$ cat src/rtl/falling_box_pkg.sv
// Shared types, colour table and helpers for the falling box generator.
// Imported by falling_box_gen and box_mover.
package falling_box_pkg;

  typedef logic [5:0] rgb_t;

  localparam rgb_t BG_MID  = 6'b000011;
  localparam rgb_t BG_SIDE = 6'b110001;
  localparam int   MAX_BOXES = 8;

  function automatic rgb_t box_color(
    input logic [2:0] idx
  );
    rgb_t c;
    unique case (idx)
      3'd0: c = 6'b110100;
      3'd1: c = 6'b000100;
      3'd2: c = 6'b101101;
      3'd3: c = 6'b100101;
      3'd4: c = 6'b111000;
      3'd5: c = 6'b001111;
      3'd6: c = 6'b110011;
      3'd7: c = 6'b010110;
      default: c = '0;
    endcase
    return c;
  endfunction

  // Starting row of box idx: boxes spread evenly over the screen height.
  function automatic logic [9:0] init_row(
    input int idx,
    input int n,
    input int h
  );
    return 10'((idx * h) / n);
  endfunction

endpackage

$ cat src/rtl/box_mover.sv
// One scrolling box: vertical position register with restart/pause/step/wrap,
// and a combinational hit test of the current scan position against the box.
// Ports: CLK, RST (async, high), tick, restart, pause, dir_up, speed,
//        Row, Col (scan position), hit (scan position lies inside this box).
module box_mover
  import falling_box_pkg::*;
#(
  parameter int SCREEN_H = 480,
  parameter int BOX_X0   = 51,
  parameter int BOX_X1   = 162,
  parameter int BOX_H    = 50,
  parameter int INIT_Y   = 0
) (
  input  logic       CLK,
  input  logic       RST,
  input  logic       tick,
  input  logic       restart,
  input  logic       pause,
  input  logic       dir_up,
  input  logic [1:0] speed,
  input  logic [9:0] Row,
  input  logic [9:0] Col,
  output logic       hit
);

  localparam logic [9:0]  Y0   = 10'(INIT_Y);
  localparam logic [10:0] H11  = 11'(SCREEN_H);
  localparam logic [10:0] X0   = 11'(BOX_X0);
  localparam logic [10:0] X1   = 11'(BOX_X1);
  localparam logic [10:0] BH11 = 11'(BOX_H);

  logic [9:0]  y;
  logic [10:0] yw;
  logic [10:0] step;
  logic [10:0] n_dn;
  logic [10:0] y_dn;
  logic [10:0] y_up;
  logic [10:0] row11;
  logic [10:0] col11;

  // 11-bit arithmetic keeps y+step and y+SCREEN_H clear of overflow.
  always_comb begin
    yw   = {1'b0, y};
    step = {9'd0, speed} + 11'd1;
    n_dn = yw + step;
    y_dn = (n_dn >= H11) ? n_dn - H11 : n_dn;
    y_up = (yw < step) ? yw + H11 - step : yw - step;
  end

  always_ff @(posedge CLK or posedge RST) begin
    if (RST) begin
      y <= Y0;
    end else if (restart) begin
      y <= Y0;
    end else if (tick && !pause) begin
      y <= dir_up ? y_up[9:0] : y_dn[9:0];
    end
  end

  // No wrap term: a box reaching past the last row is clipped there.
  always_comb begin
    row11 = {1'b0, Row};
    col11 = {1'b0, Col};
    hit   = (col11 >= X0) && (col11 <= X1)
         && (row11 >= yw) && (row11 < yw + BH11);
  end

endmodule

$ cat src/rtl/falling_box_gen.sv
// VGA pattern source: NUM_BOXES boxes scroll in one column band over a
// three-band background. Ports: CLK, RST, Row, Col, display_on, pause,
// dir_up, speed, restart -> rgb_patterngen (registered), frame_tick.
module falling_box_gen
  import falling_box_pkg::*;
#(
  parameter int NUM_BOXES = 4,
  parameter int SCREEN_W  = 640,
  parameter int SCREEN_H  = 480,
  parameter int FRAME_ROW = 486,
  parameter int BOX_X0    = 51,
  parameter int BOX_X1    = 162,
  parameter int BOX_H     = 50
) (
  input  logic       CLK,
  input  logic       RST,
  input  logic [9:0] Row,
  input  logic [9:0] Col,
  input  logic       display_on,
  input  logic       pause,
  input  logic       dir_up,
  input  logic [1:0] speed,
  input  logic       restart,
  output logic [5:0] rgb_patterngen,
  output logic       frame_tick
);

  localparam logic [9:0]  FR10 = 10'(FRAME_ROW);
  localparam logic [10:0] W3   = 11'(SCREEN_W / 3);
  localparam logic [10:0] W23  = 11'((2 * SCREEN_W) / 3);

  logic [9:0]           row_q;
  logic [NUM_BOXES-1:0] hit;
  rgb_t                 pix;
  logic [10:0]          col11;

  // Tick on the first cycle Row sits at FRAME_ROW, however long it stays.
  always_ff @(posedge CLK or posedge RST) begin
    if (RST) begin
      row_q      <= '0;
      frame_tick <= 1'b0;
    end else begin
      row_q      <= Row;
      frame_tick <= (Row == FR10) && (row_q != FR10);
    end
  end

  for (genvar i = 0; i < NUM_BOXES; i++) begin : g_box
    box_mover #(
      .SCREEN_H (SCREEN_H),
      .BOX_X0   (BOX_X0),
      .BOX_X1   (BOX_X1),
      .BOX_H    (BOX_H),
      .INIT_Y   (int'(init_row(i, NUM_BOXES, SCREEN_H)))
    ) u_box (
      .CLK     (CLK),
      .RST     (RST),
      .tick    (frame_tick),
      .restart (restart),
      .pause   (pause),
      .dir_up  (dir_up),
      .speed   (speed),
      .Row     (Row),
      .Col     (Col),
      .hit     (hit[i])
    );
  end

  // Walk from the highest index down so the lowest hit box wins.
  always_comb begin
    col11 = {1'b0, Col};
    pix   = BG_SIDE;
    if ((col11 >= W3) && (col11 < W23)) begin
      pix = BG_MID;
    end
    for (int i = NUM_BOXES - 1; i >= 0; i--) begin
      if (hit[i]) begin
        pix = box_color(3'(i));
      end
    end
    if (!display_on) begin
      pix = '0;
    end
  end

  always_ff @(posedge CLK or posedge RST) begin
    if (RST) begin
      rgb_patterngen <= '0;
    end else begin
      rgb_patterngen <= pix;
    end
  end

endmodule

$ cat config.mk
export PLATFORM = ihp-sg13g2
export DESIGN_NAME = falling_box_gen
export DESIGN_NICKNAME = d
export VERILOG_FILES = /design/src/rtl/falling_box_pkg.sv /design/src/rtl/box_mover.sv /design/src/rtl/falling_box_gen.sv
export SDC_FILE = /design/constraint.sdc
export NUM_CORES = 1
export LEC_CHECK = 0
export BUFFER_PORTS_ARGS = -buffer_cell sg13g2_buf_2
export CAP_MARGIN = 20
export CORE_ASPECT_RATIO = 0.9
export CORE_UTILIZATION = 59
export CTS_BUF_LIST = sg13g2_buf_8
export DETAILED_ROUTE_END_ITERATION = 8
export PLACE_DENSITY = 0.86
export SKIP_CTS_REPAIR_TIMING = 1
export SLEW_MARGIN = 20
export SYNTH_ARGS = -nofsm -noshare
export SYNTH_HDL_FRONTEND = slang
export SYNTH_HIERARCHICAL = 1
export SYNTH_SLANG_ARGS = --single-unit
$ cat constraint.sdc
create_clock -name CLK -period 1.9 [get_ports CLK]
set_input_delay 0.095 -clock CLK [delete_from_list [all_inputs] [get_ports CLK]]
set_output_delay 0.095 -clock CLK [all_outputs]
set_load 0.01 [all_outputs]
==> reports/results.ini, run 1 <==
[drt]
drt-total-wl_um = 23200
drt_pass1_iterations = 5
wl_per_cell_um = 22.8
via_per_inst = 6.65
drtAntennaViolNets = 0
drt_iter0_markers = 507
dr_total_vias = 6754
drc = 0

[yosys]
postSynthAreaPerCell_um2 = 12.3
synth_seq_cells = 57
synthMuxAreaShare = 0.0149
synthSimpleGateAreaFrac = 0.350
synth_comb_area_leader = simple AND/OR/NAND/NOR gates
synth-main-ff-cell = dfrbpq_1
synth-xor-area-share = 0.0714
synth_compound_area_frac = 0.236
synth_nets = 921
ys_types = 40
yosysWarningCount = 7
synthCells = 893
syn_area_um2 = 11000
ys_seq_area_frac = 0.254

[clock_network]
numCtsBuffers = 17
clock-sinks = 57
cts-htree-levels = 4
cts_tree = done
clkTransAtPathRegs_ns = 0.03
clock_tree.buffer_depth = 2
clk_latency_ns = 0.23
root_buffer = buf_8

[setup_path]
crit_fanout = 6
path_class = reg2reg
cp.required_ns = 2.01
setup.worst_path.end_class = flip-flop
startpoint_type = flip-flop
critical_path_arrival_ns = 1.93

[place]
hpwl_um = 17500
dp_slack_ns = 0.126
place.gp.congestion = 0.500
port_buffers = 34

[timing]
max_freq_mhz = 549
worstMarginPinSlew_ns = 0.367
clock_skew_ns = 0.00581
drv_fanout = 1
drv_slew = 0
fin_ws_ns = 0.0780
fin_crit_sh = 0.959
hold_violations = 0
timing.hold.ws_ns = 0.0399
max_slew_margin = 0.853
setup_viol = 0
period_needed_ns = 1.82

[finish]
final_common_cell = buf_1
diodes = 0
layout-drive-gt1-share = 0.0807
syn_to_final_growth_pct = 9.56
nets = 1039
most-common-layout-cells = buf_1 (105), nor2_1 (101), o21ai_1 (99)

[power_and_ir_drop]
intPower_mw = 2.42
p_seq_frac = 0.546
vdd_drop_max_uv = 5120
switching_share = 0.194
p_leak_nw = 422
power_frac_comb = 0.102
power.net_switching_mw = 0.580
pwr-share-clk = 0.352
power.density_nw_per_um2 = 249

[die]
core_area_um2 = 17900
chipWidth_um = 179
die_h_um = 164
boundaryPins = 35
initial_core_util = 0.614
dieArea_um2 = 29400
row_count = 33
nWellTaps = 0

[job]
drv_cap = 0

[global_routing]
grt_pass1_vias = 6435
grt_util_all_layers = 0.107
antenna_found_initial = 0
grt-ovfl-total = 0
grt_pass1_wl_um = 37700
grt_max_degree = 17

[run_status]
outcome = complete, but fails checks
failed_checks = fanout limit

[worst_hold_path]
hold_class = in2reg

==> final cells by class <==
type	count	area (um^2)
Clock inverter	7	38.1
Inverter	45	249
Sequential cell	57	2790
Fill cell	942	5870
Multi-Input combinational cell	743	7410
Timing Repair Buffer	147	1150
Clock buffer	17	401
==> power by group through the flow <==
| stage | Combinational, mW | Clock (mW) | Sequential, mW |
|---|---|---|---|
| floorplan | 0.161 | 0 | 1.65 |
| global placement | 0.294 | 0 | 1.65 |
| detailed placement | 0.299 | 0 | 1.65 |
| CTS | 0.301 | 1.07 | 1.64 |
| global route | 0.337 | 1.13 | 1.64 |
| finish | 0.307 | 1.05 | 1.64 |
==> critical path, stage by stage (launching register included) <==
cell	delay [ns]
dfrbpq_1	0.19
and3_2	0.20
o21ai_1	0.16
and2_1	0.12
nand2b_1	0.04
nand4_1	0.12
a221oi_1	0.28
nor3_2	0.11
or2_1	0.14
nor4_2	0.09
a22oi_1	0.12
a21o_1	0.14
==> sequential cells by signal, indices dropped and copies added, names as in the netlist <==
| signal | cells |
|---|---|
| rgb_patterngen | 6 |
| g_box.u_box/y | 40 |
| frame_tick | 1 |
| row_q | 10 |
==> metrics by stage <==
| stage | std cells | TNS, ns | instance area, um^2 | power [mW] | util |
|---|---|---|---|---|---|
| 4_1_cts | 1013 | 0 | 12000 | 3.00 | 0.669 |
| 3_5_place_dp | 989 | 0 | 11500 | 1.95 | 0.644 |
| 5_1_grt | 1016 | -0.0210 | 12000 | 3.10 | 0.672 |
| 6_report | 1016 | 0 | 12000 | 3.00 | 0.672 |
| 2_1_floorplan | 893 | 0 | 11000 | 1.81 | - |
| 3_3_place_gp | 989 | 0 | 11500 | 1.94 | 0.644 |
==> per-layer routing <==
layer / track usage / wire (um) / up-vias / part of all wire
Metal1: - / - / 3417 / -
Metal5: 0 / 0 / - / 0
Metal3: 0.178 / 10800 / 313 / 0.47
Metal4: 0.00184 / 1600 / 0 / 0.069
Metal2: 0.255 / 10800 / 3024 / 0.46
==> path summary, 6_finish.rpt <==
path,startpoint,to,slack (ns),cells past startpoint
max in group asynchronous,RST,row_q[9],1.19,4
worst max-delay path,g_box[2].u_box/y[2],rgb_patterngen[5],0.08,11
worst max register to register,g_box[2].u_box/y[2],rgb_patterngen[5],0.08,11
min in group asynchronous,RST,g_box[1].u_box/y[0],0.18,2
worst min-delay path,Row[0],row_q[0],0.04,1
worst min register to register,g_box[0].u_box/y[8],g_box[0].u_box/y[8],0.37,2
==> cells in the mapped netlist (8+ instances only) <==
| cell type | count | share of area |
|---|---|---|
| a21o_1 | 20 | 0.023 |
| and2_1 | 20 | 0.017 |
| or2_1 | 27 | 0.022 |
| a21oi_1 | 88 | 0.073 |
| buf_8 | 8 | 0.017 |
| mux2_1 | 9 | 0.015 |
| dfrbpq_1 | 57 | 0.25 |
| a22oi_1 | 28 | 0.028 |
| buf_2 | 11 | 0.0091 |
| nand2b_1 | 53 | 0.044 |
| a221oi_1 | 20 | 0.026 |
| and3_1 | 12 | 0.014 |
| nand2_1 | 48 | 0.032 |
| nor4_1 | 15 | 0.015 |
| inv_1 | 43 | 0.021 |
| nand3b_1 | 11 | 0.013 |
| nand4_1 | 16 | 0.016 |
| nor2_1 | 101 | 0.067 |
| nand3_1 | 19 | 0.016 |
| xnor2_1 | 43 | 0.057 |
| o21ai_1 | 99 | 0.082 |
| xor2_1 | 11 | 0.015 |
| nor3_1 | 35 | 0.029 |
| nor2b_1 | 40 | 0.033 |
| buf_1 | 24 | 0.016 |
==> cells by family (layout without fill, tap and decap cells) <==
group / after synthesis / count (layout)
compound gates: 258 / 258
xor+xnor: 54 / 54
buf+inv: 93 / 216
flops: 57 / 57
mux: 9 / 9
simple gates: 422 / 422
(Power assumes the default switching activity.)
==> inputs of run 2 (changes only) <==
--- a/config.mk
+++ b/config.mk
@@ -7,7 +7,6 @@
 export LEC_CHECK = 0
 export BUFFER_PORTS_ARGS = -buffer_cell sg13g2_buf_2
 export CAP_MARGIN = 20
-export CORE_ASPECT_RATIO = 0.9
 export CORE_UTILIZATION = 59
 export CTS_BUF_LIST = sg13g2_buf_8
 export DETAILED_ROUTE_END_ITERATION = 8
==> reports/results.ini, run 2 (synthesis results as in run 1) <==
[run_status]
outcome = complete, but fails checks
failed_checks = fanout limit

[die]
row_count = 35  ; +6.1%
die_h_um = 171  ; +4.3%
dieArea_um2 = 29400  ; about the same
nWellTaps = 0  ; unchanged
chipWidth_um = 171  ; -4.1%
boundaryPins = 35  ; unchanged
core_area_um2 = 18000  ; +0.38%
initial_core_util = 0.611  ; -0.00235

[timing]
worstMarginPinSlew_ns = 0.426  ; +0.0589 ns
timing.hold.ws_ns = 0.0336  ; -0.00634 ns
max_freq_mhz = 568  ; +3.5%
max_slew_margin = 0.830  ; -0.0235
drv_slew = 0  ; unchanged
hold_violations = 0  ; unchanged
fin_crit_sh = 0.926  ; -0.0328
drv_fanout = 1  ; unchanged
clock_skew_ns = 0.00551  ; -0.000298 ns
period_needed_ns = 1.76  ; -0.0624 ns
setup_viol = 0  ; unchanged

[global_routing]
grt_pass1_vias = 6238  ; -3.1%
grt_pass1_wl_um = 37200  ; -1.5%
grtUsagemetal2 = 0.270  ; +0.0153
grt-busiest-layer = Metal2
antenna_found_initial = 0  ; unchanged
metal3_usage = 0.166  ; -0.0122
grt_util_all_layers = 0.107  ; about the same
grt-ovfl-total = 0  ; unchanged
grt_max_degree = 17  ; unchanged
grt_use_metal4 = 0.00202  ; +0.000174

[place]
hpwl_um = 17500  ; -0.26%
dpl-instance-area_um2 = 11500  ; -0.33%
port_buffers = 34  ; unchanged
place.gp.congestion = 0.489  ; -2.2%

[setup_path]
cp.required_ns = 1.99  ; -0.02 ns
crit_fanout = 6  ; unchanged
path_class = reg2reg
setup.worst_path.end_class = flip-flop
startpoint_type = flip-flop
critical_path_arrival_ns = 1.84  ; -0.09 ns

[drt]
wl_metal4_um = 1560  ; -2.3%
dr_wl_metal3_um = 10100  ; -6.6%
dr_total_vias = 6736  ; -0.27%
wl_per_cell_um = 22.3  ; -2.1%
drt_iter0_markers = 522  ; +3.0%
drt_pass1_iterations = 5  ; unchanged
drc = 0  ; unchanged
drtAntennaViolNets = 0  ; unchanged
drt-total-wl_um = 22600  ; -2.6%
wl_metal2_um = 10900  ; +0.85%
via_per_inst = 6.66  ; +0.23%

[power_and_ir_drop]
p_leak_nw = 428  ; +1.6%
power.density_nw_per_um2 = 251  ; +0.64%
vdd_drop_max_uv = 9180  ; +79%

[finish]
syn_to_final_growth_pct = 8.94
nets = 1034  ; -0.48%
layout-drive-gt1-share = 0.0762  ; -0.00455
fillers = 955  ; +1.4%
reg.largest.list = g_box.u_box/y x40, row_q x10, rgb_patterngen x6
max_flop_register = g_box.u_box/y
diodes = 0  ; unchanged
most-common-layout-cells = buf_1 (103), nor2_1 (101), o21ai_1 (99)
fin_area_um2 = 12000  ; -0.57%
largest_reg_flops = 40  ; unchanged
final_common_cell = buf_1

[worst_hold_path]
hold_class = in2reg

[clock_network]
root_buffer = buf_8
clk_latency_ns = 0.23  ; about the same
clock_tree.buffer_depth = 2  ; unchanged
numCtsBuffers = 17  ; unchanged
cts-htree-levels = 4  ; unchanged
clock-sinks = 57  ; unchanged
clkTransAtPathRegs_ns = 0.03  ; about the same
cts_tree = done

[job]
drv_cap = 0  ; unchanged

-- run 2: worst paths after layout --
| path | startpoint | to | slack (ns) | cells after the start |
|---|---|---|---|---|
| setup / recovery | g_box[2].u_box/y[3] | rgb_patterngen[1] | 0.14 | 11 |
| hold / removal | Row[0] | row_q[0] | 0.03 | 1 |
| setup reg to reg | g_box[2].u_box/y[3] | rgb_patterngen[1] | 0.14 | 11 |
| hold reg to reg | g_box[0].u_box/y[8] | g_box[0].u_box/y[8] | 0.33 | 2 |
| max in group asynchronous | RST | row_q[7] | 1.18 | 4 |
| min in group asynchronous | RST | g_box[0].u_box/y[2] | 0.17 | 2 |
-- run 2: final cells by class --
cell class                 instances  area (um^2)  area share
clock inverter                     7         38.1     0.00318
clock buffer                      17          401      0.0335
inverter                          45          249      0.0208
multi-input combinational        743         7380       0.617
sequential                        57         2790       0.233
timing repair buffer             142         1100      0.0920
-- run 2: power by group --
| group | internal, mW | total, mW | switching, mW |
|---|---|---|---|
| combinational | 0.122 | 0.303 | 0.181 |
| sequential | 1.63 | 1.64 | 0.00290 |
| clock | 0.660 | 1.06 | 0.399 |
-- run 2: critical path: stages, from the launching register on --
cell      delay (ns)
dfrbpq_1        0.23
and3_2          0.21
o21ai_1         0.14
buf_1           0.12
o21ai_1         0.10
a221oi_1        0.06
a221oi_1        0.20
nor3_2          0.09
or2_1           0.14
nor4_2          0.10
a22oi_1         0.12
nor4_1          0.11
-- run 2: metal layers --
metal   share of wire  vias to the layer above
Metal3           0.45                      319
Metal5         0.0020                        -
Metal4          0.069                        6
Metal1              -                     3403
Metal2           0.48                     3008
-- run 2: stage by stage --
stage	setup WS, ns	std cells	utilization	setup TNS, ns	power, mW
floorplan	0.266	893	-	0	1.81
global route	-0.0123	1011	0.666	-0.0123	3.10
detailed placement	0.0977	984	0.640	0	1.95
global placement	0.170	984	0.640	0	1.94
finish	0.140	1011	0.666	0	3.00
CTS	0.0854	1008	0.664	0	3.01
==> inputs of run 3 (changes only) <==
--- a/config.mk
+++ b/config.mk
@@ -10,7 +10,9 @@
 export CORE_UTILIZATION = 59
 export CTS_BUF_LIST = sg13g2_buf_8
 export DETAILED_ROUTE_END_ITERATION = 8
+export MAX_ROUTING_LAYER = Metal4
 export PLACE_DENSITY = 0.86
+export REMOVE_ABC_BUFFERS = 1
 export SKIP_CTS_REPAIR_TIMING = 1
 export SLEW_MARGIN = 20
 export SYNTH_ARGS = -nofsm -noshare
==> reports/results.ini, run 3 (synthesis results as in run 1) <==
[clock_network]
cts-htree-levels = 4  ; unchanged
numCtsBuffers = 17  ; unchanged
clock-sinks = 57  ; unchanged
root_buffer = buf_8
cts_tree = done
clk_latency_ns = 0.23  ; about the same
clkTransAtPathRegs_ns = 0.03  ; about the same
clock_tree.buffer_depth = 2  ; unchanged

[timing]
fin_ws_ns = 0.0744  ; -0.0660 ns
fin_crit_sh = 0.961  ; +0.0347
rsz0062_at_grt = true
max_slew_margin = 0.842  ; +0.0121
drv_fanout = 1  ; unchanged
worstMarginPinSlew_ns = 0.396  ; -0.0304 ns
clock_skew_ns = 0.00802  ; +0.00250 ns
setup_viol = 0  ; unchanged
max_freq_mhz = 548  ; -3.6%
drv_slew = 0  ; unchanged
period_needed_ns = 1.83  ; +0.0660 ns
hold_violations = 0  ; unchanged

[setup_path]
cp.depth = 12  ; +1
ff2ff_path_depth = 12  ; +1
critical-path-max-stage-delay_ns = 0.23  ; about the same
crit_fanout = 7  ; +1
cp.required_ns = 1.98  ; about the same
critical_path_arrival_ns = 1.91  ; +0.07 ns
path_class = reg2reg
startpoint_type = flip-flop
crit_family = simple AND/OR/NAND/NOR gates
setup.worst_path.end_class = flip-flop
path_buf_inv = 1  ; unchanged
cp_slowest_cell = a221oi_1
cp_cell_sequence = buf_4 -> nand3_1 -> nand2b_1 -> and2_1 -> nand2b_1 -> nand4_1 -> a221oi_1 -> nor3_2 -> or2_1 -> nor4_2 -> a22oi_1 -> nor4_2

[global_routing]
grt_util_all_layers = 0.152  ; +0.0449
grt_pass1_wl_um = 38400  ; +3.4%
grt_use_metal4 = 0.00606  ; +0.00404
grt-busiest-layer = Metal2
antenna_found_initial = 0  ; unchanged
grt_max_degree = 17  ; unchanged
grt-ovfl-total = 0  ; unchanged
grtUsagemetal2 = 0.275  ; +0.00466
metal3_usage = 0.169  ; +0.00313
grt_pass1_vias = 6492  ; +4.1%

[power_and_ir_drop]
power_mw = 3.00  ; +0.20%
power.density_nw_per_um2 = 249  ; -0.63%
p_leak_nw = 418  ; -2.5%
vdd_drop_max_uv = 7450  ; -19%

[drt]
dr_total_vias = 6847  ; +1.6%
drt-total-wl_um = 23500  ; +3.9%
via_per_inst = 6.75  ; +1.2%
drc = 0  ; unchanged
drtAntennaViolNets = 0  ; unchanged
drt_iter0_markers = 599  ; +15%
drt_pass1_iterations = 4  ; -1
wl_per_cell_um = 23.1  ; +3.5%

[finish]
fillers = 978  ; +2.4%
fin_area_um2 = 12100  ; +0.83%
final_common_cell = nor2_1
reg.largest.list = g_box.u_box/y x40, row_q x10, rgb_patterngen x6
most-common-layout-cells = nor2_1 (101), buf_1 (100), o21ai_1 (99)
max_flop_register = g_box.u_box/y
seqCellArea_um2 = 2800  ; +0.13%
nets = 1038  ; +0.39%
layout-drive-gt1-share = 0.0867  ; +0.0105
largest_reg_flops = 40  ; unchanged
syn_to_final_growth_pct = 9.85
multi_input_area_um2 = 7410  ; +0.37%
diodes = 0  ; unchanged

[place]
dpl-instance-area_um2 = 11500  ; about the same
hpwl_um = 17800  ; +1.7%
place.gp.congestion = 0.636  ; +30%
port_buffers = 34  ; unchanged
dp_slack_ns = 0.0888  ; -0.00891 ns

[die]
chipWidth_um = 171  ; unchanged
dieArea_um2 = 29400  ; unchanged
die_h_um = 171  ; unchanged
core_area_um2 = 18000  ; unchanged
nWellTaps = 0  ; unchanged
row_count = 35  ; unchanged
initial_core_util = 0.611  ; unchanged
boundaryPins = 35  ; unchanged

[run_status]
failed_checks = fanout limit
outcome = complete, but fails checks

[job]
drv_cap = 0  ; unchanged

[worst_hold_path]
hold_class = in2reg
hold_depth = 2  ; +1

==> run 3: metal layers <==
layer / up-vias / routed length (um) / share of wire
Metal3: 337 / 10500 / 0.45
Metal2: 3104 / 11100 / 0.47
Metal4: 0 / 1860 / 0.079
Metal5: - / 0 / 0
Metal1: 3406 / - / -
==> run 3: power breakdown <==
group	switching [mW]	total (mW)	internal (mW)
registers	0.00312	1.64	1.63
clock network	0.396	1.06	0.660
logic	0.186	0.311	0.125
==> run 3: worst paths after layout <==
check / start / to / slack [ns]
setup / recovery: g_box[2].u_box/y[5] / rgb_patterngen[1] / 0.07
hold / removal: display_on / rgb_patterngen[0] / 0.05
setup reg to reg: g_box[2].u_box/y[5] / rgb_patterngen[1] / 0.07
hold reg to reg: g_box[2].u_box/y[1] / g_box[2].u_box/y[1] / 0.36
max in group asynchronous: RST / g_box[3].u_box/y[3] / 1.39
min in group asynchronous: RST / g_box[2].u_box/y[8] / 0.16
==> run 3: worst register-to-register path: stages, from the launching register on <==
cell,delay (ns)
dfrbpq_2,0.22
buf_4,0.13
nand3_1,0.13
nand2b_1,0.12
and2_1,0.09
nand2b_1,0.05
nand4_1,0.12
a221oi_1,0.23
nor3_2,0.10
or2_1,0.14
nor4_2,0.10
a22oi_1,0.13
nor4_2,0.12
==> run 3: layout make-up <==
cell class | count | share of cell area
clock inverters | 7 | 0.00316
repair buffers | 146 | 0.0970
clock buffers | 17 | 0.0332
multi-input cells | 743 | 0.614
inverters | 45 | 0.0206
flip-flops and latches | 57 | 0.232
==> run 3: stage by stage <==
step           hold WS, ns  setup TNS, ns  std cells   util
6_report            0.0545              0       1015  0.671
5_1_grt             0.0431         -0.103       1015  0.671
4_1_cts             0.0154              0       1005  0.664
3_5_place_dp         0.253              0        981  0.640
3_3_place_gp         0.245              0        981  0.640
2_1_floorplan        0.127              0        845      -
